This run uses the ASAP7 PDK with modified .lib files. The gates' delay, capacitance and power values were changed, so the results differ from those of the original ASAP7. The other PDK files (.lef, .gds, wire RC) are unchanged.

### src/rtl/id_pipe_stage.sv
// Instruction-decode pipeline stage for a small MIPS-like core.
// Decodes the fetched word and registers the control bits, register
// specifiers, extended immediate and PC into the ID/EX boundary.
// Load-use hazards are resolved by inserting a bubble and stalling fetch.
// Squashes, downstream back-pressure and bubble insertion are also handled here.
module id_pipe_stage #(
    parameter int XLEN     = 32,
    parameter bit SIGN_EXT = 1'b1,
    parameter int CNT_W    = 16
) (
    input  logic             clk,
    input  logic             rst,
    input  logic             if_valid,
    input  logic [31:0]      instruction,
    input  logic [XLEN-1:0]  pc,
    input  logic             flush,
    input  logic             ex_hold,
    output logic             id_valid,
    output logic             reg_dest,
    output logic             alu_src,
    output logic             mem_to_reg,
    output logic             reg_write,
    output logic             mem_read,
    output logic             mem_write,
    output logic             branch,
    output logic [1:0]       alu_op,
    output logic             illegal,
    output logic [4:0]       rs,
    output logic [4:0]       rt,
    output logic [4:0]       rd,
    output logic [XLEN-1:0]  imm_ext,
    output logic [5:0]       funct_code,
    output logic [XLEN-1:0]  pc_out,
    output logic             if_stall,
    output logic [CNT_W-1:0] bubble_cnt
);

    localparam logic [5:0] OP_RTYPE = 6'b000000;
    localparam logic [5:0] OP_LW    = 6'b100011;
    localparam logic [5:0] OP_SW    = 6'b101011;
    localparam logic [5:0] OP_BEQ   = 6'b000100;
    localparam logic [5:0] OP_ADDI  = 6'b001000;

    typedef struct packed {
        logic       reg_dest;
        logic       alu_src;
        logic       mem_to_reg;
        logic       reg_write;
        logic       mem_read;
        logic       mem_write;
        logic       branch;
        logic [1:0] alu_op;
        logic       illegal;
    } ctrl_t;

    // Field extraction from the incoming word
    logic [5:0]      w_opcode;
    logic [4:0]      w_rs;
    logic [4:0]      w_rt;
    logic [4:0]      w_rd;
    logic [5:0]      w_funct;
    logic [XLEN-1:0] w_imm_ext;
    ctrl_t           w_ctrl;
    logic            w_rt_is_src;
    logic            w_hazard;

    // ID/EX boundary registers
    logic            r_valid;
    ctrl_t           r_ctrl;
    logic [4:0]      r_rs;
    logic [4:0]      r_rt;
    logic [4:0]      r_rd;
    logic [5:0]      r_funct;
    logic [XLEN-1:0] r_imm;
    logic [XLEN-1:0] r_pc;
    logic [CNT_W-1:0] r_bubble_cnt;

    assign w_opcode  = instruction[31:26];
    assign w_rs      = instruction[25:21];
    assign w_rt      = instruction[20:16];
    assign w_rd      = instruction[15:11];
    assign w_funct   = instruction[5:0];
    assign w_imm_ext = SIGN_EXT ? {{(XLEN-16){instruction[15]}}, instruction[15:0]}
                                : {{(XLEN-16){1'b0}}, instruction[15:0]};

    // Main decoder: opcode to control bits, plus whether rt is read as a source
    always_comb begin
        // NOTE: every output of this block gets a default first so no path can infer a latch.
        w_ctrl      = '0;
        w_rt_is_src = 1'b0;
        case (w_opcode)
            OP_RTYPE: begin
                w_ctrl.reg_dest  = 1'b1;
                w_ctrl.reg_write = 1'b1;
                w_ctrl.alu_op    = 2'b10;
                w_rt_is_src      = 1'b1;
            end
            OP_LW: begin
                w_ctrl.alu_src    = 1'b1;
                w_ctrl.mem_to_reg = 1'b1;
                w_ctrl.reg_write  = 1'b1;
                w_ctrl.mem_read   = 1'b1;
            end
            OP_SW: begin
                w_ctrl.alu_src   = 1'b1;
                w_ctrl.mem_write = 1'b1;
                w_rt_is_src      = 1'b1;
            end
            OP_BEQ: begin
                w_ctrl.branch = 1'b1;
                w_ctrl.alu_op = 2'b01;
                w_rt_is_src   = 1'b1;
            end
            OP_ADDI: begin
                w_ctrl.alu_src   = 1'b1;
                w_ctrl.reg_write = 1'b1;
            end
            default: w_ctrl.illegal = if_valid;
        endcase
    end

    // A load in ID whose destination is read by the incoming instruction.
    // Register $0 is never a real dependency.
    assign w_hazard = r_valid & r_ctrl.mem_read & (r_rt != 5'd0) & if_valid &
                      ((r_rt == w_rs) | ((r_rt == w_rt) & w_rt_is_src));

    assign if_stall = ~flush & (ex_hold | w_hazard);

    // Pipeline register update, priority rst > flush > ex_hold > hazard > load
    always_ff @(posedge clk) begin
        if (rst) begin
            // NOTE: non-blocking assignments keep every register sampling pre-edge values.
            r_valid <= 1'b0;
            r_ctrl  <= '0;
            r_rs    <= '0;
            r_rt    <= '0;
            r_rd    <= '0;
            r_funct <= '0;
            r_imm   <= '0;
            r_pc    <= '0;
        end else if (flush) begin
            r_valid <= 1'b0;
            r_ctrl  <= '0;
        end else if (ex_hold) begin
            r_valid <= r_valid;
        end else if (w_hazard) begin
            // Bubble: controls cleared so nothing downstream writes state
            r_valid <= 1'b0;
            r_ctrl  <= '0;
        end else begin
            r_valid <= if_valid;
            r_ctrl  <= if_valid ? w_ctrl : '0;
            r_rs    <= w_rs;
            r_rt    <= w_rt;
            r_rd    <= w_rd;
            r_funct <= w_funct;
            r_imm   <= w_imm_ext;
            r_pc    <= pc;
        end
    end

    // Saturating count of hazard bubbles; flush squashes are not counted
    always_ff @(posedge clk) begin
        if (rst) begin
            r_bubble_cnt <= '0;
        end else if (~flush & ~ex_hold & w_hazard & (r_bubble_cnt != '1)) begin
            r_bubble_cnt <= r_bubble_cnt + 1'b1;
        end
    end

    assign id_valid   = r_valid;
    assign reg_dest   = r_ctrl.reg_dest;
    assign alu_src    = r_ctrl.alu_src;
    assign mem_to_reg = r_ctrl.mem_to_reg;
    assign reg_write  = r_ctrl.reg_write;
    assign mem_read   = r_ctrl.mem_read;
    assign mem_write  = r_ctrl.mem_write;
    assign branch     = r_ctrl.branch;
    assign alu_op     = r_ctrl.alu_op;
    assign illegal    = r_ctrl.illegal;
    assign rs         = r_rs;
    assign rt         = r_rt;
    assign rd         = r_rd;
    assign imm_ext    = r_imm;
    assign funct_code = r_funct;
    assign pc_out     = r_pc;
    assign bubble_cnt = r_bubble_cnt;

endmodule

### config.mk
export PLATFORM = asap7
export DESIGN_NAME = id_pipe_stage
export DESIGN_NICKNAME = d
export VERILOG_FILES = /design/src/rtl/id_pipe_stage.sv
export SDC_FILE = /design/constraint.sdc
export NUM_CORES = 1
export LEC_CHECK = 0
export BC_NLDM_LIB_FILES = /design/modified/asap7sc7p5t_AO_RVT_FF_nldm_211120.lib /design/modified/asap7sc7p5t_INVBUF_RVT_FF_nldm_220122.lib /design/modified/asap7sc7p5t_OA_RVT_FF_nldm_211120.lib /design/modified/asap7sc7p5t_SIMPLE_RVT_FF_nldm_211120.lib /design/modified/asap7sc7p5t_SEQ_RVT_FF_nldm_220123.lib
export BUFFER_PORTS_ARGS = -buffer_cell BUFx2_ASAP7_75t_R
export CORE_ASPECT_RATIO = 0.8
export CORE_MARGIN = 2
export CORE_UTILIZATION = 50
export CORNER = BC
export CTS_BUF_LIST = BUFx8_ASAP7_75t_R
export DETAILED_ROUTE_END_ITERATION = 10
export PLACE_DENSITY = 0.92
export SYNTH_ARGS = -nofsm -noshare
export SYNTH_HDL_FRONTEND = slang
export SYNTH_SLANG_ARGS = --single-unit
export TNS_END_PERCENT = 100
### constraint.sdc
# times in ps, capacitances in fF
create_clock -name clk -period 360 [get_ports clk]
set_input_delay 36 -clock clk [delete_from_list [all_inputs] [get_ports clk]]
set_output_delay 36 -clock clk [all_outputs]
set_load 10 [all_outputs]
### asap7_excerpts/config.mk
# Excerpt of asap7/config.mk
# The design's config.mk overrides what is set with ?=.
export DONT_USE_CELLS          = *x1p*_ASAP7* *xp*_ASAP7*
export DONT_USE_CELLS          += SDF* ICG*
export PLACE_DENSITY ?= 0.60
export MIN_ROUTING_LAYER       ?= M2
export MIN_CLK_ROUTING_LAYER   ?= M4
export MAX_ROUTING_LAYER       ?= M7
### asap7_excerpts/tech.lef
# Excerpt of asap7/lef/asap7_tech_1x_201209.lef
LAYER M1
  TYPE ROUTING ;
  DIRECTION VERTICAL ;
  PITCH 0.036 ;
  WIDTH 0.018 ;
END M1
LAYER M2
  TYPE ROUTING ;
  DIRECTION HORIZONTAL ;
  WIDTH 0.018 ;
  PITCH 0.045 0.036 ;
END M2
LAYER M3
  TYPE ROUTING ;
  DIRECTION VERTICAL ;
  PITCH 0.036 ;
  WIDTH 0.018 ;
END M3
LAYER M4
  TYPE ROUTING ;
  DIRECTION HORIZONTAL ;
  PITCH 0.048 ;
  WIDTH 0.024 ;
END M4
LAYER M5
  TYPE ROUTING ;
  DIRECTION VERTICAL ;
  PITCH 0.048 ;
  WIDTH 0.024 ;
END M5
LAYER M6
  TYPE ROUTING ;
  DIRECTION HORIZONTAL ;
  PITCH 0.064 ;
  WIDTH 0.032 ;
END M6
LAYER M7
  TYPE ROUTING ;
  DIRECTION VERTICAL ;
  PITCH 0.064 ;
  WIDTH 0.032 ;
  TYPE ROUTING ;
  DIRECTION VERTICAL ;
END M7
# Excerpt of asap7/lef/asap7sc7p5t_28_R_1x_220121a.lef
SITE asap7sc7p5t
  CLASS CORE ;
  SIZE 0.054 BY 0.270 ;
END asap7sc7p5t
### asap7_excerpts/setRC.tcl
# Excerpt of asap7/setRC.tcl
# Resistance in kohm and capacitance in fF, per um of wire. Final timing uses extracted values instead.
set_layer_rc -layer M2 -resistance 4.62311E-02 -capacitance 1.84542E-01
set_layer_rc -layer M3 -resistance 3.63251E-02 -capacitance 1.53955E-01
set_layer_rc -layer M4 -resistance 2.03083E-02 -capacitance 1.89434E-01
set_layer_rc -layer M5 -resistance 1.93005E-02 -capacitance 1.71593E-01
set_layer_rc -layer M6 -resistance 1.18619E-02 -capacitance 1.76146E-01
set_layer_rc -layer M7 -resistance 1.25311E-02 -capacitance 1.47030E-01
set_wire_rc -signal -resistance 3.23151E-02 -capacitance 1.73323E-01
set_wire_rc -clock -resistance 5.13971E-02 -capacitance 1.44549E-01
### asap7_excerpts/modified/cells.lib
/* modified .lib: these are not the original PDK's values */
/* Excerpt of the modified library that the flow read. Cells: for some kinds of gate, the type with
   the most total area after synthesis of run 1. Some cells of the worst setup path after layout of
   run 1 are included. Some of that path's arcs have their delay table, with only the index points
   near the path's slews and loads. Of an arc's conditions, only those that set its delay on the
   path are kept. Further tables are examples, with their first few index points only. Units and
   nominal conditions, the same in each file, are given once. Other cells, attributes and tables are
   omitted. */
/* /design/modified/asap7sc7p5t_AO_RVT_FF_nldm_211120.lib (modified) */
library (asap7sc7p5t_AO_RVT_FF_nldm_211120) {
  delay_model : table_lookup;
  capacitive_load_unit (1,ff);
  leakage_power_unit : "1pW";
  time_unit : "1ps";
  voltage_unit : "1V";
  nom_voltage : 0.77;
  lu_table_template (delay_template_7x7_x1) {
    variable_1 : input_net_transition;
    variable_2 : total_output_net_capacitance;
  }
  cell (AO21x1_ASAP7_75t_R) {
    area : 0.08748;
    pin (Y) {
      direction : output;
      function : "(A1 * A2) + (B)";
      timing () {
        related_pin : "A1";
        timing_sense : positive_unate;
        timing_type : combinational;
        cell_fall (delay_template_7x7_x1) {
          index_1 ("20, 40, 80");
          index_2 ("1.44, 2.88");
          values ( \
            "27.9075, 32.9928", \
            "33.6131, 38.8443", \
            "41.8897, 47.038" \
          );
        }
      }
    }
    pin (A1) {
      direction : input;
      capacitance : 0.74401;
    }
    pin (A2) {
      direction : input;
      capacitance : 0.761008;
    }
    pin (B) {
      direction : input;
      capacitance : 0.761356;
    }
  }
  cell (AOI21x1_ASAP7_75t_R) {
    area : 0.11664;
    leakage_power () {
      value : 92.1036;
    }
    pin (Y) {
      direction : output;
      function : "(!A1 * !B) + (!A2 * !B)";
      timing () {
        related_pin : "B";
        timing_sense : negative_unate;
        timing_type : combinational;
        when : "(A1 * !A2)";
        cell_rise (delay_template_7x7_x1) {
          index_1 ("5, 10, 20");
          index_2 ("0.36, 0.72, 1.44");
          values ( \
            "8.8202, 10.1495, 12.6902", \
            "10.787, 12.1198, 14.6899", \
            "13.5566, 15.3354, 18.5653" \
          );
        }
      }
    }
    pin (A1) {
      direction : input;
      capacitance : 1.48775;
    }
    pin (A2) {
      direction : input;
      capacitance : 1.30772;
    }
    pin (B) {
      direction : input;
      capacitance : 1.48994;
    }
  }
}
/* /design/modified/asap7sc7p5t_INVBUF_RVT_FF_nldm_220122.lib (modified) */
library (asap7sc7p5t_INVBUF_RVT_FF_nldm_211120) {
  lu_table_template (delay_template_7x7_x1) {
    variable_1 : input_net_transition;
    variable_2 : total_output_net_capacitance;
  }
  cell (BUFx2_ASAP7_75t_R) {
    area : 0.0729;
    leakage_power () {
      value : 86.1088;
    }
    pin (Y) {
      direction : output;
      function : "A";
      timing () {
        related_pin : "A";
        timing_sense : positive_unate;
        timing_type : combinational;
        cell_rise (delay_template_7x7_x1) {
          index_1 ("5, 10");
          index_2 ("1.44, 2.88");
          values ( \
            "10.3947, 12.2681", \
            "11.6438, 13.5123" \
          );
        }
      }
    }
    pin (A) {
      direction : input;
      capacitance : 0.525108;
    }
  }
  cell (INVx1_ASAP7_75t_R) {
    area : 0.04374;
    leakage_power () {
      value : 38.161;
    }
    pin (Y) {
      direction : output;
      function : "!A";
      timing () {
        related_pin : "A";
        timing_sense : negative_unate;
        timing_type : combinational;
        cell_rise (delay_template_7x7_x1) {
          index_1 ("5, 10, 20");
          index_2 ("0.72, 1.44, 2.88");
          values ( \
            "3.7066, 5.11599, 7.87579", \
            "4.76141, 6.31614, 9.0635", \
            "6.25416, 8.31931, 11.5735" \
          );
        }
      }
    }
    pin (A) {
      direction : input;
      capacitance : 0.635856;
    }
  }
}
/* /design/modified/asap7sc7p5t_OA_RVT_FF_nldm_211120.lib (modified) */
library (asap7sc7p5t_OA_RVT_FF_nldm_211120) {
  lu_table_template (delay_template_7x7_x1) {
    variable_1 : input_net_transition;
    variable_2 : total_output_net_capacitance;
  }
  power_lut_template (power_template_7x7_x1) {
    variable_1 : input_transition_time;
    variable_2 : total_output_net_capacitance;
  }
  cell (OA211x2_ASAP7_75t_R) {
    area : 0.11664;
    leakage_power () {
      value : 99.9817;
    }
    pin (Y) {
      direction : output;
      function : "(A1 * B * C) + (A2 * B * C)";
      timing () {
        related_pin : "C";
        timing_sense : positive_unate;
        timing_type : combinational;
        when : "(A1 * A2 * B)";
        cell_fall (delay_template_7x7_x1) {
          index_1 ("5, 10");
          index_2 ("5.76, 11.52, 23.04");
          values ( \
            "35.3558, 43.2437, 57.4809", \
            "36.9398, 44.8136, 59.0529" \
          );
        }
      }
      internal_power () {
        related_pin : "C";
        when : "(!A1 * A2 * B)";
        rise_power (power_template_7x7_x1) {
          index_1 ("5, 10");
          index_2 ("1.44, 2.88");
          values ( \
            "0.253965, 0.260604", \
            "0.251609, 0.258024" \
          );
        }
      }
    }
    pin (A1) {
      direction : input;
      capacitance : 0.606106;
    }
    pin (A2) {
      direction : input;
      capacitance : 0.638869;
    }
    pin (B) {
      direction : input;
      capacitance : 0.489459;
    }
    pin (C) {
      direction : input;
      capacitance : 0.500932;
    }
  }
  cell (OA31x2_ASAP7_75t_R) {
    area : 0.2187;
    pin (Y) {
      direction : output;
      function : "(A1 * B1) + (A2 * B1) + (A3 * B1)";
      timing () {
        related_pin : "A2";
        timing_sense : positive_unate;
        timing_type : combinational;
        cell_fall (delay_template_7x7_x1) {
          index_1 ("10, 20, 40");
          index_2 ("1.44, 2.88");
          values ( \
            "18.3997, 20.9718", \
            "20.5724, 23.1565", \
            "23.7971, 26.4789" \
          );
        }
      }
    }
    pin (A1) {
      direction : input;
      capacitance : 1.09408;
    }
    pin (A2) {
      direction : input;
      capacitance : 1.09891;
    }
    pin (A3) {
      direction : input;
      capacitance : 1.29773;
    }
    pin (B1) {
      direction : input;
      capacitance : 0.622904;
    }
  }
}
/* /design/modified/asap7sc7p5t_SIMPLE_RVT_FF_nldm_211120.lib (modified) */
library (asap7sc7p5t_SIMPLE_RVT_FF_nldm_250407) {
  lu_table_template (delay_template_7x7) {
    variable_1 : input_net_transition;
    variable_2 : total_output_net_capacitance;
  }
  power_lut_template (power_template_7x7) {
    variable_1 : input_transition_time;
    variable_2 : total_output_net_capacitance;
  }
  cell (AND3x1_ASAP7_75t_R) {
    area : 0.08748;
    cell_leakage_power : 90.92;
    leakage_power () {
      value : 90.92;
    }
    pin (Y) {
      direction : output;
      function : "(A * B * C)";
      timing () {
        related_pin : "A";
        timing_sense : positive_unate;
        timing_type : combinational;
        cell_rise (delay_template_7x7) {
          index_1 ("5, 10");
          index_2 ("0.72, 1.44, 2.88");
          values ( \
            "16.6758, 19.386, 24.0139", \
            "18.0052, 20.7004, 25.3211" \
          );
        }
      }
    }
    pin (A) {
      direction : input;
      capacitance : 0.633722;
    }
    pin (B) {
      direction : input;
      capacitance : 0.594074;
    }
    pin (C) {
      direction : input;
      capacitance : 0.626054;
    }
  }
  cell (NAND2x1_ASAP7_75t_R) {
    area : 0.08748;
    cell_leakage_power : 58.4182;
    leakage_power () {
      value : 58.4182;
    }
    pin (Y) {
      direction : output;
      function : "(!A) + (!B)";
      timing () {
        related_pin : "A";
        timing_sense : negative_unate;
        timing_type : combinational;
        cell_rise (delay_template_7x7) {
          index_1 ("5, 10");
          index_2 ("0.72, 1.44");
          values ( \
            "8.84063, 11.1232", \
            "10.7091, 13.0053" \
          );
        }
      }
      internal_power () {
        related_pin : "B";
        rise_power (power_template_7x7) {
          index_1 ("5, 10, 20");
          index_2 ("0.72, 1.44");
          values ( \
            "0.240863, 0.263341", \
            "0.219681, 0.239183", \
            "0.212193, 0.223859" \
          );
        }
      }
    }
    pin (A) {
      direction : input;
      capacitance : 1.01424;
    }
    pin (B) {
      direction : input;
      capacitance : 1.01572;
    }
  }
  cell (NOR2x1_ASAP7_75t_R) {
    area : 0.08748;
    cell_leakage_power : 62.8459;
    leakage_power () {
      value : 62.8459;
    }
    pin (Y) {
      direction : output;
      function : "(!A * !B)";
      timing () {
        related_pin : "A";
        timing_sense : negative_unate;
        timing_type : combinational;
        cell_rise (delay_template_7x7) {
          index_1 ("5, 10");
          index_2 ("0.72, 1.44");
          values ( \
            "5.07968, 6.49394", \
            "5.9921, 7.4515" \
          );
        }
      }
    }
    pin (A) {
      direction : input;
      capacitance : 1.11123;
    }
    pin (B) {
      direction : input;
      capacitance : 1.12627;
    }
  }
  cell (OR3x2_ASAP7_75t_R) {
    area : 0.10206;
    pin (Y) {
      direction : output;
      function : "(A) + (B) + (C)";
      timing () {
        related_pin : "C";
        timing_sense : positive_unate;
        timing_type : combinational;
        cell_fall (delay_template_7x7) {
          index_1 ("20, 40");
          index_2 ("5.76, 11.52");
          values ( \
            "42.6307, 52.3764", \
            "46.4243, 56.2269" \
          );
        }
      }
    }
    pin (A) {
      direction : input;
      capacitance : 0.667662;
    }
    pin (B) {
      direction : input;
      capacitance : 0.625397;
    }
    pin (C) {
      direction : input;
      capacitance : 0.656276;
    }
  }
  cell (OR5x1_ASAP7_75t_R) {
    area : 0.11664;
    cell_leakage_power : 52.0315;
    leakage_power () {
      value : 52.0315;
    }
    pin (Y) {
      direction : output;
      function : "(A) + (B) + (C) + (D) + (E)";
      timing () {
        related_pin : "B";
        timing_sense : positive_unate;
        timing_type : combinational;
        cell_fall (delay_template_7x7) {
          index_1 ("20, 40, 80");
          index_2 ("2.88, 5.76");
          values ( \
            "47.9188, 58.3869", \
            "53.0089, 63.5082", \
            "60.9338, 71.6583" \
          );
        }
      }
    }
    pin (A) {
      direction : input;
      capacitance : 0.578687;
    }
    pin (B) {
      direction : input;
      capacitance : 0.532928;
    }
    pin (C) {
      direction : input;
      capacitance : 0.530883;
    }
    pin (D) {
      direction : input;
      capacitance : 0.531298;
    }
    pin (E) {
      direction : input;
      capacitance : 0.572882;
    }
  }
  cell (XOR2x2_ASAP7_75t_R) {
    area : 0.16038;
    cell_leakage_power : 175.069;
    leakage_power () {
      value : 175.069;
    }
    pin (Y) {
      direction : output;
      function : "(A * !B) + (!A * B)";
      timing () {
        related_pin : "A";
        timing_sense : non_unate;
        timing_type : combinational;
        cell_rise (delay_template_7x7) {
          index_1 ("5, 10, 20");
          index_2 ("1.44, 2.88");
          values ( \
            "19.0114, 21.1391", \
            "20.2191, 22.3502", \
            "22.3193, 24.4522" \
          );
        }
      }
    }
    pin (A) {
      direction : input;
      capacitance : 0.995826;
    }
    pin (B) {
      direction : input;
      capacitance : 1.08174;
    }
  }
}
/* /design/modified/asap7sc7p5t_SEQ_RVT_FF_nldm_220123.lib (modified) */
library (asap7sc7p5t_SEQ_RVT_FF_nldm_220123) {
  lu_table_template (delay_template_7x7) {
    variable_1 : input_net_transition;
    variable_2 : total_output_net_capacitance;
  }
  power_lut_template (passive_power_template_7x1) {
    variable_1 : input_transition_time;
  }
  cell (DFFHQNx1_ASAP7_75t_R) {
    area : 0.2916;
    leakage_power () {
      value : 221.526;
    }
    pin (QN) {
      direction : output;
      function : "IQN";
      timing () {
        related_pin : "CLK";
        timing_sense : non_unate;
        timing_type : rising_edge;
        cell_fall (delay_template_7x7) {
          index_1 ("5, 10, 20");
          index_2 ("2.88, 5.76");
          values ( \
            "52.7882, 64.0404", \
            "54.7306, 65.9816", \
            "58.1722, 69.4268" \
          );
        }
      }
    }
    pin (CLK) {
      direction : input;
      capacitance : 0.574211;
      internal_power () {
        when : "(!D * !QN)";
        fall_power (passive_power_template_7x1) {
          index_1 ("5, 10, 20");
          values ( \
            "0.656944, 0.651641, 0.646922" \
          );
        }
      }
    }
    pin (D) {
      direction : input;
      capacitance : 0.683485;
    }
    ff (IQN,IQNN) {
      clocked_on : "CLK";
      next_state : "!D";
    }
  }
}
(results with the modified .lib)
# The excerpt's cells in the synthesized netlist of run 1
# synth_cell_usage
cell	count	total_area_um2
DFFHQNx1	82	23.911
OA211x2	59	6.882
NAND2x1	63	5.511
INVx1	93	4.068
BUFx2	52	3.791
AOI21x1	13	1.516
AND3x1	13	1.137
XOR2x2	6	0.962
NOR2x1	9	0.787
AO21x1	8	0.700
OR5x1	6	0.700
OA31x2	1	0.219
OR3x2	1	0.102
types not in the excerpt (17)	59	6.926
all cells	465	57.212

# Worst setup path after layout of run 1, arc by arc
# Extracted parasitics: loads include the wires, and delays are computed at the effective capacitance, not at the whole load.
# layout_path_start
path_type	register to register
launch_clock_arrival_ps	32.3
# layout_arcs
cell	pins	edge_in_out	input_wire_delay_ps	in_slew_ps	output_load_fF	arc_delay_ps
DFFHQNx1	CLK->QN	rise->fall	0.0	10.5	5.61	65.4
OR5x1	B->Y	fall->fall	0.3	49.1	4.30	59.8
OR3x2	C->Y	fall->fall	0.3	38.6	5.82	46.0
OA31x2	A2->Y	fall->fall	0.6	27.6	0.60	20.3
OA211x2	C->Y	fall->fall	0.0	9.9	22.27	54.3
AO21x1	A1->Y	fall->fall	7.3	72.7	1.59	40.9
AOI21x1	B->Y	fall->rise	0.1	17.1	0.76	14.5
# layout_path_end
t_arrival_ps	342.3
t_required_ps	378.9
path_slack_ps	36.6

(results with the modified .lib)
==> reports/qor.csv, run 1 <==
stage,metric,value,unit
synth,most instantiated library cell after synthesis,INVx1,
floorplan,Starting Density,52.5,%
drt,DR WL/cell,2.09,um
place,routability cong.,0.564,
timing,Final Hold Fails,0,
pwr,Comb pwr share,26.1,%
worst_setup_path,"delay-heaviest family, CP",compound AO/OA/AOI/OAI gates,
drt,M3 Wirelength,589,um
timing,TNS Setup,0,ps
worst_setup_path,CP Max Fanout,21,
pwr,clock share of power,27.7,%
cts,CTS tree,done,
drt,residual DRC count,0,
cells_and_area,Largest register FFs,32,
timing,fin crit period,323,ps
synth,"top cells by count, synth","93 x INVx1, 82 x DFFHQNx1, 63 x NAND2x1",
synth,YS warnings,1,
pwr,register share of total power,46.3,%
global_routing,first-pass GRT wire length,2160,um
timing,fmax,3090,MHz
cts,cts bufs inserted,9,
cts,root buf cell,BUFx8,
synth,syn_nets,534,
cts,post_cts resized,0,
synth,cell accounting for the most synthesized area,DFFHQNx1,
global_routing,largest net degree at the start of global routing,62,
floorplan,DIE WIDTH,16.0,um
cells_and_area,post-route core utilization,64.9,%
drt,Final ANT Viol Nets,0,
pwr,Sw Share,38.7,%
synth,Yosys cell types,30,
timing,Worst-Margin Slew,153,ps
worst_setup_path,Worst Setup Start Kind,flop,
synth,Gate Count Post-Synth,465,
drt,Detailed Route WL,1420,um
worst_setup_path,CP Depth,6,
timing,Setup Skew,1.86,ps
floorplan,core area,109,um2
worst_setup_path,Arrival @ worst endpoint,342,ps
worst_setup_path,worst path cell trace,"OR5x1, OR3x2, OA31x2, OA211x2, AO21x1, AOI21x1",
drt,routed vias,4380,
pwr,Peak VDD IR,3.08,mV
drt,Iter 0 DRT Violations,167,
place,hpwl dp,1140,um
worst_setup_path,CP Data Required Time,379,ps
synth,Post-synth top flop,DFFHQNx1,
worst_setup_path,worst path buffer plus inverter count,0,
min_path,hold path depth,2,
timing,period utilisation layout,89.8,%
worst_setup_path,CP Capture Type,flop,
pwr,P_leak,0.0488,uW
floorplan,Total Die Area,217,um2
cells_and_area,fin nets,675,
min_path,HP Class,in -> reg,
drt,DR WL M4,228,um
cts,CTS Sinks,82,
timing,Final setup viols,0,
floorplan,Vert. Die Dim,13.6,um
timing,Max-slew headroom,52.1,%
outcome,status,finished clean,
synth,post-synthesis sequential area ratio,41.8,%
global_routing,vias in the first global route,4262,
synth,Synth Cell Area,57.2,um2
cts,cts hold-fix bufs,0,
drt,highest metal used,M5,
floorplan,IO Pins,182,
cells_and_area,number of diodes,0,
synth,Synth top area share,41.8,%
timing,Max Slew Vio Count,0,
global_routing,Congestion Overflow GR,0,
worst_setup_path,"Slowest-stage cell, CP",DFFHQNx1,
cts,clock latency on the worst-skew pair,33,ps
worst_setup_path,R2R depth,6,
synth,Synth area leaders,"DFFHQNx1 42%, OA211x2 12%, NAND2x1 9.6%",
synth,syn_area_per_cell,0.123,um2
cts,H-tree levels,3,
cts,CTS Buffer Depth,2,
pwr,Net Switching,285,uW
synth,asr flop ratio synth,0,%
cts,postcts setup bufs,0,
cts,"CTS clk-pin slew, worst paths",12,ps
pwr,Cell Int Power,452,uW
worst_setup_path,Setup CP Type,reg -> reg,
timing,RSZ-0062 raised after global routing,false,
pwr,P per Cell Area,10400,mW/mm2
drt,TritonRoute pass-1 iters,4,
job,Max Cap Viol,0,
place,PortBufs,181,
drt,DRT M2 WL,498,um
cells_and_area,Fillers,544,
synth,Seq cells post-synth,82,
cells_and_area,Area Overhead vs Synth,23.6,%
drt,Vias/cell,6.45,
cells_and_area,fraction of layout cells with a size suffix above 1,47.5,%
floorplan,cell row count,34,
global_routing,Tot GR Track Use,7.85,%
worst_setup_path,CP peak stage delay,65,ps
-- through the flow --
stage / setup slack, ps / power, uW / instance area, um2 / instances / hold slack (ps)
6_report: 36.6 / 737 / 70.7 / 679 / 13.8
4_1_cts: 41.0 / 742 / 70.7 / 679 / 12.9
2_1_floorplan: 77.1 / 507 / 57.2 / 465 / 43.2
3_3_place_gp: 46.3 / 541 / 68.6 / 663 / 49.6
5_1_grt: 29.8 / 759 / 70.7 / 679 / 13.0
3_5_place_dp: 41.9 / 542 / 68.6 / 663 / 50.1
-- final timing paths --
kind                                  to                        from  slack, ps
max reg2reg   bubble_cnt[8]$_SDFFE_PP0P_  bubble_cnt[1]$_SDFFE_PP0P_         37
min          bubble_cnt[15]$_SDFFE_PP0P_                         rst         14
min reg2reg   bubble_cnt[8]$_SDFFE_PP0P_  bubble_cnt[8]$_SDFFE_PP0P_         52
max           bubble_cnt[8]$_SDFFE_PP0P_  bubble_cnt[1]$_SDFFE_PP0P_         37
-- kinds of logic (layout without fill, tap and decap cells) --
kind of cell / Yosys count / in the layout / share of synthesized area [%]
AOI/OAI and AO/OA: 103 / 103 / 21.2
and+or+nand+nor: 121 / 121 / 19.5
DFF: 82 / 82 / 41.8
buffers and inverters: 148 / 294 / 14.4
xor gates and xnor gates: 11 / 11 / 3.08
-- layout by cell type, fill, tap and decap left out, drive strengths merged --
cell    instances
AND2            4
AND3           13
AND4            4
AND5            3
AO21            8
AO211           1
AO22            4
AO32            3
AOI21          13
AOI211          2
AOI221          1
BUF           194
DFFHQN         82
INV           100
NAND2          63
NOR2            9
NOR3            2
OA21            8
OA211          59
OA31            1
OAI21           3
OR2             5
OR3             6
OR4             6
OR5             6
XNOR2           5
XOR2            6
-- power by group through the flow --
stage / combinational, uW / sequential, uW / clock (uW)
floorplan: 159 / 348 / 0
global placement: 191 / 349 / 0
detailed placement: 192 / 350 / 0
CTS: 193 / 341 / 207
global route: 199 / 342 / 218
finish: 192 / 341 / 204
-- metal layers --
layer | up-vias | track usage [%]
M2 | 2188 | 15.3
M4 | 99 | 6.25
M7 | - | 0
M5 | 0 | 3.64
M1 | 1778 | -
M3 | 315 | 13.9
M6 | 0 | 0
-- cell type report --
cell class	count	area [um2]	area share [%]
Clock buffer	9	1.57	2.23
Clock inverter	7	0.525	0.742
Inverter	93	4.07	5.75
Multi-Input combinational cell	235	25.1	35.4
Sequential cell	82	23.9	33.8
Tap cell	68	1.98	2.80
Timing Repair Buffer	185	13.6	19.2
No activity file was read; power rests on OpenSTA's default activity.
==> inputs of run 2 (changes only) <==
--- a/config.mk
+++ b/config.mk
@@ -13,7 +13,7 @@
 export CORNER = BC
 export CTS_BUF_LIST = BUFx8_ASAP7_75t_R
 export DETAILED_ROUTE_END_ITERATION = 10
-export PLACE_DENSITY = 0.92
+export PLACE_DENSITY = 0.84
 export SYNTH_ARGS = -nofsm -noshare
 export SYNTH_HDL_FRONTEND = slang
 export SYNTH_SLANG_ARGS = --single-unit
==> constraint.sdc (replaced) <==
# times in ps, capacitances in fF
create_clock -name clk -period 350 [get_ports clk]
set_input_delay 35 -clock clk [delete_from_list [all_inputs] [get_ports clk]]
set_output_delay 35 -clock clk [all_outputs]
set_load 10 [all_outputs]
(results with the modified .lib)
==> reports/qor.csv, run 2 (synthesis gave the netlist of run 1 again) <==
stage,metric,value,unit
pwr,Peak VDD IR,3.49,mV
worst_setup_path,CP Max Fanout,21,
timing,Final setup viols,0,
cts,CTS Buffer Depth,2,
global_routing,Congestion Overflow GR,0,
timing,Setup Skew,1.89,ps
pwr,Sw Share,38.9,%
cts,postcts setup bufs,0,
cts,H-tree levels,3,
timing,TNS Setup,0,ps
worst_setup_path,R2R Setup Slk,25,ps
worst_setup_path,Crit Reg-Reg Endpoint,bubble_cnt[8]$_SDFFE_PP0P_,
min_path,Hold Path End,bubble_cnt[15]$_SDFFE_PP0P_,
min_path,HP Class,in -> reg,
cells_and_area,fin nets,676,
worst_setup_path,worst path cell trace,"OR5x1, OR3x2, OA31x2, OA211x2, AO21x1, AOI21x1",
cts,CTS tree,done,
cts,"CTS clk-pin slew, worst paths",11,ps
pwr,Cell Int Power,464,uW
floorplan,Total Die Area,217,um2
timing,RSZ-0062 raised after global routing,false,
worst_setup_path,R2R depth,6,
global_routing,Tot GR Track Use,7.91,%
place,routability cong.,0.565,
cells_and_area,number of diodes,0,
drt,Iter 0 DRT Violations,158,
drt,residual DRC count,0,
worst_setup_path,"Slowest-stage cell, CP",DFFHQNx1,
pwr,Comb pwr share,26.0,%
cts,clock latency on the worst-skew pair,32,ps
worst_setup_path,CP Capture Type,flop,
worst_setup_path,Setup CP Type,reg -> reg,
worst_setup_path,CP peak stage delay,66,ps
floorplan,core area,109,um2
cells_and_area,Fillers,617,
drt,routed vias,4410,
cells_and_area,Area Overhead vs Synth,23.9,%
worst_setup_path,CP Data Required Time,369,ps
pwr,clock share of power,27.9,%
global_routing,first-pass GRT wire length,2190,um
floorplan,Starting Density,52.5,%
worst_setup_path,Worst Setup Start Kind,flop,
timing,Hold Worst Slack,13.5,ps
timing,fin crit period,325,ps
cells_and_area,Largest register FFs,32,
worst_setup_path,Arrival @ worst endpoint,345,ps
min_path,min-delay src,rst,
cts,root buf cell,BUFx8,
job,Max Cap Viol,0,
cells_and_area,fraction of layout cells with a size suffix above 1,47.7,%
pwr,P per Cell Area,10700,mW/mm2
pwr,P_leak,0.0490,uW
cells_and_area,"most common cell after layout, fill and taps aside",BUFx2,
global_routing,largest net degree at the start of global routing,49,
drt,Vias/cell,6.49,
min_path,hold path depth,2,
timing,Max Slew Vio Count,0,
cells_and_area,most frequent cells in the layout,"181 x BUFx2, 93 x INVx1, 82 x DFFHQNx1",
floorplan,DIE WIDTH,16.0,um
timing,Max-slew headroom,56.9,%
timing,Final Hold Fails,0,
drt,Final ANT Viol Nets,0,
pwr,Net Switching,295,uW
outcome,status,finished clean,
timing,Worst-Margin Slew,138,ps
worst_setup_path,r2r startpoint,bubble_cnt[1]$_SDFFE_PP0P_,
pwr,register share of total power,46.1,%
pwr,Final Power,760,uW
drt,Detailed Route WL,1420,um
cts,cts hold-fix bufs,0,
timing,fmax,3070,MHz
drt,DR WL/cell,2.09,um
drt,TritonRoute pass-1 iters,4,
timing,period utilisation layout,92.9,%
cts,cts bufs inserted,9,
place,hpwl dp,1150,um
drt,M3 Wirelength,601,um
global_routing,vias in the first global route,4379,
cts,CTS Sinks,82,
floorplan,cell row count,34,
floorplan,IO Pins,182,
floorplan,Vert. Die Dim,13.6,um
drt,DR WL M4,227,um
place,PortBufs,181,
cts,post_cts resized,0,
drt,DRT M2 WL,501,um
==> run 2: cell count changes in the layout (fill, tap and decap cells not counted) <==
cell	before	now
INVx4	1	0
INVx3	1	2
INVx1	94	93
INVx2	2	3
BUFx6f	1	2
==> run 2: worst max-delay path, delay by kind of cell (launching register included) <==
family          cells  cell delay, ps
compound gates      4             130
simple gates        2             106
flops               1              66
==> run 2: final cells by class <==
class | instances | area [um2] | share of cell area (%)
multi-input combinational | 235 | 25.1 | 35.4
sequential | 82 | 23.9 | 33.7
timing repair buffer | 186 | 13.7 | 19.4
inverter | 93 | 4.07 | 5.74
tap | 68 | 1.98 | 2.80
clock buffer | 9 | 1.57 | 2.22
clock inverter | 7 | 0.525 | 0.741
==> run 2: worst max path at each step <==
stage	slack (ps)	to	from	cells past startpoint
finish	25	bubble_cnt[8]$_SDFFE_PP0P_	bubble_cnt[1]$_SDFFE_PP0P_	6
global placement	36	bubble_cnt[8]$_SDFFE_PP0P_	bubble_cnt[1]$_SDFFE_PP0P_	6
CTS	29	bubble_cnt[8]$_SDFFE_PP0P_	bubble_cnt[1]$_SDFFE_PP0P_	6
detailed placement	30	bubble_cnt[8]$_SDFFE_PP0P_	bubble_cnt[1]$_SDFFE_PP0P_	6
global route	20	bubble_cnt[8]$_SDFFE_PP0P_	bubble_cnt[1]$_SDFFE_PP0P_	6
floorplan	67	bubble_cnt[3]$_SDFFE_PP0P_	bubble_cnt[3]$_SDFFE_PP0P_	7
==> run 2: metrics by stage <==
stage          setup slack (ps)  instance area, um2  util [%]  instances
6_report                   24.7                70.9      65.0        680
5_1_grt                    20.4                70.9      65.0        680
4_1_cts                    29.1                70.9      65.0        680
3_5_place_dp               29.9                68.8      63.1        664
3_3_place_gp               36.2                68.8      63.1        664
2_1_floorplan              67.1                57.2         -        465
==> run 2: power by group through the flow <==
stage	clock network, uW	registers (uW)	logic (uW)
final	212	351	198
after global routing	223	352	205
after CTS	214	351	199
after detailed placement	0	359	198
after global placement	0	359	197
after floorplan	0	358	163
==> run 2: routing by layer <==
metal / up-vias / share of wire (%) / GRT usage, %
M1: 1780 / - / -
M2: 2212 / 35 / 15.5
M3: 314 / 42 / 14.4
M4: 104 / 16 / 6.06
M5: 0 / 6.3 / 3.20
M6: 0 / 0 / 0
M7: - / 0 / 0
==> inputs of run 3 (changes only) <==
--- a/config.mk
+++ b/config.mk
@@ -9,11 +9,11 @@
 export BUFFER_PORTS_ARGS = -buffer_cell BUFx2_ASAP7_75t_R
 export CORE_ASPECT_RATIO = 0.8
 export CORE_MARGIN = 2
-export CORE_UTILIZATION = 50
+export CORE_UTILIZATION = 51
 export CORNER = BC
 export CTS_BUF_LIST = BUFx8_ASAP7_75t_R
 export DETAILED_ROUTE_END_ITERATION = 10
-export PLACE_DENSITY = 0.84
+export PLACE_DENSITY = 0.85
 export SYNTH_ARGS = -nofsm -noshare
 export SYNTH_HDL_FRONTEND = slang
 export SYNTH_SLANG_ARGS = --single-unit
(results with the modified .lib)
==> reports/qor.csv, run 3 (synthesis gave the netlist of run 1 again) <==
stage,metric,value,unit
outcome,status,finished clean,
pwr,clock share of power,27.5,%
pwr,Net Switching,292,uW
pwr,P_leak,0.0494,uW
min_path,HP Class,in -> reg,
cts,"CTS clk-pin slew, worst paths",11,ps
global_routing,vias in the first global route,4283,
worst_setup_path,Worst Setup Start Kind,flop,
cts,post_cts resized,0,
timing,Max-slew headroom,50.3,%
drt,routed vias,4451,
cells_and_area,"most common cell after layout, fill and taps aside",BUFx2,
floorplan,core area,108,um2
cells_and_area,most frequent cells in the layout,"181 x BUFx2, 94 x INVx1, 82 x DFFHQNx1",
pwr,P per Cell Area,10600,mW/mm2
floorplan,cell row count,34,
global_routing,M3 Use GR,13.9,%
cells_and_area,Final Cell Area,71.3,um2
global_routing,Tot GR Track Use,7.90,%
worst_setup_path,Setup CP Type,reg -> reg,
timing,RSZ-0062 raised after global routing,false,
place,placed insts,667,
cells_and_area,post-route insts no fill,682,
cts,CTS Buffer Depth,2,
cts,clock latency on the worst-skew pair,33,ps
pwr,Cell Int Power,464,uW
worst_setup_path,R2R depth,7,
place,PortBufs,181,
timing,period utilisation layout,87.5,%
pwr,Peak VDD IR,3.07,mV
cts,postcts setup bufs,0,
timing,Final Hold Fails,0,
drt,Iter 0 DRT Violations,113,
worst_setup_path,Crit Reg-Reg Endpoint,bubble_cnt[6]$_SDFFE_PP0P_,
timing,TNS Setup,0,ps
global_routing,global-route M4 utilization,5.98,%
floorplan,Starting Density,52.9,%
global_routing,global route hottest layer,M2,
place,routability cong.,0.554,
timing,Worst-Margin Slew,159,ps
worst_setup_path,r2r startpoint,bubble_cnt[2]$_SDFFE_PP0P_,
worst_setup_path,CP Max Fanout,11,
drt,DR WL/cell,2.09,um
cts,cts hold-fix bufs,0,
floorplan,DIE WIDTH,15.8,um
global_routing,M2 Track Usage GR,15.8,%
cts,H-tree levels,3,
global_routing,Congestion Overflow GR,0,
floorplan,Vert. Die Dim,13.5,um
floorplan,Total Die Area,213,um2
timing,Setup Skew,2.31,ps
drt,Detailed Route WL,1430,um
cells_and_area,Area Overhead vs Synth,24.6,%
cells_and_area,fin nets,679,
timing,Final setup viols,0,
cts,cts bufs inserted,9,
global_routing,first-pass GRT wire length,2170,um
worst_setup_path,R2R Setup Slk,44,ps
worst_setup_path,CP Data Required Time,371,ps
timing,fin crit period,306,ps
cells_and_area,Largest register FFs,32,
pwr,register share of total power,46.3,%
timing,fmax,3260,MHz
cts,root buf cell,BUFx8,
cells_and_area,number of diodes,0,
job,Max Cap Viol,0,
global_routing,largest net degree at the start of global routing,46,
drt,residual DRC count,0,
pwr,Sw Share,38.6,%
worst_setup_path,Setup crit start,bubble_cnt[2]$_SDFFE_PP0P_,
worst_setup_path,CP Capture Type,flop,
drt,TritonRoute pass-1 iters,4,
floorplan,IO Pins,182,
cts,CTS tree,done,
pwr,Comb pwr share,26.1,%
cells_and_area,fraction of layout cells with a size suffix above 1,47.7,%
place,hpwl dp,1140,um
worst_setup_path,crit path to,bubble_cnt[6]$_SDFFE_PP0P_,
cts,CTS Sinks,82,
cells_and_area,Fillers,585,
drt,Final ANT Viol Nets,0,
drt,Vias/cell,6.53,
place,post-placement cell area,69.0,um2
timing,Max Slew Vio Count,0,
worst_setup_path,Arrival @ worst endpoint,327,ps
-- run 3: cell count changes in the layout (fill, tap and decap cells not counted) --
| cell | delta |
|---|---|
| CKINVDCx5p33 | +1 |
| INVx4 | +2 |
| INVx5 | -2 |
| BUFx3 | +3 |
| INVx2 | -3 |
| INVx1 | +1 |
-- run 3: worst min-delay path by stage --
stage	startpoint	cells after the start	endpoint	slack [ps]
4_1_cts	rst	2	bubble_cnt[15]$_SDFFE_PP0P_	13
3_3_place_gp	rst	2	bubble_cnt[15]$_SDFFE_PP0P_	48
2_1_floorplan	flush	2	id_valid$_SDFFE_PP0N_	42
3_5_place_dp	rst	2	bubble_cnt[15]$_SDFFE_PP0P_	49
6_report	rst	2	bubble_cnt[15]$_SDFFE_PP0P_	13
5_1_grt	rst	2	bubble_cnt[15]$_SDFFE_PP0P_	13
-- run 3: metrics by stage --
stage / power, uW / hold slack, ps / setup WS (ps) / util [%]
6_report: 757 / 13.4 / 43.7 / 66.0
5_1_grt: 779 / 12.6 / 37.5 / 66.0
4_1_cts: 762 / 12.9 / 47.6 / 66.0
3_5_place_dp: 558 / 48.9 / 42.0 / 63.9
3_3_place_gp: 556 / 48.0 / 47.6 / 63.9
2_1_floorplan: 521 / 42.2 / 67.1 / -
-- run 3: power groups by stage --
| stage | Clock (uW) | Combinational [uW] | Sequential (uW) |
|---|---|---|---|
| finish | 208 | 198 | 351 |
| CTS | 212 | 199 | 351 |
| floorplan | 0 | 163 | 358 |
| global route | 224 | 204 | 351 |
| detailed placement | 0 | 198 | 359 |
| global placement | 0 | 197 | 359 |
-- run 3: final cells by class --
type                       count  area (um2)  area share (%)
multi-input combinational    235        25.1            35.2
clock buffer                   9        1.57            2.21
inverter                      93        4.07            5.71
tap                           68        1.98            2.78
sequential                    82        23.9            33.5
clock inverter                 6       0.685           0.961
timing repair buffer         189        14.0            19.7
-- run 3: layer usage --
metal	wire, um	vias to the layer above
M1	-	1785
M2	509	2245
M3	594	315
M4	225	106
M5	99	0
M6	0	0
M7	0	-
-- run 3: worst max-delay path: stages, from the launching register on --
cell and delay, ps:
DFFHQNx1 62, OR5x1 60, OR3x2 46, OA31x2 20, OA211x2 43, BUFx3 25, NAND2x1 13, AND3x1 20
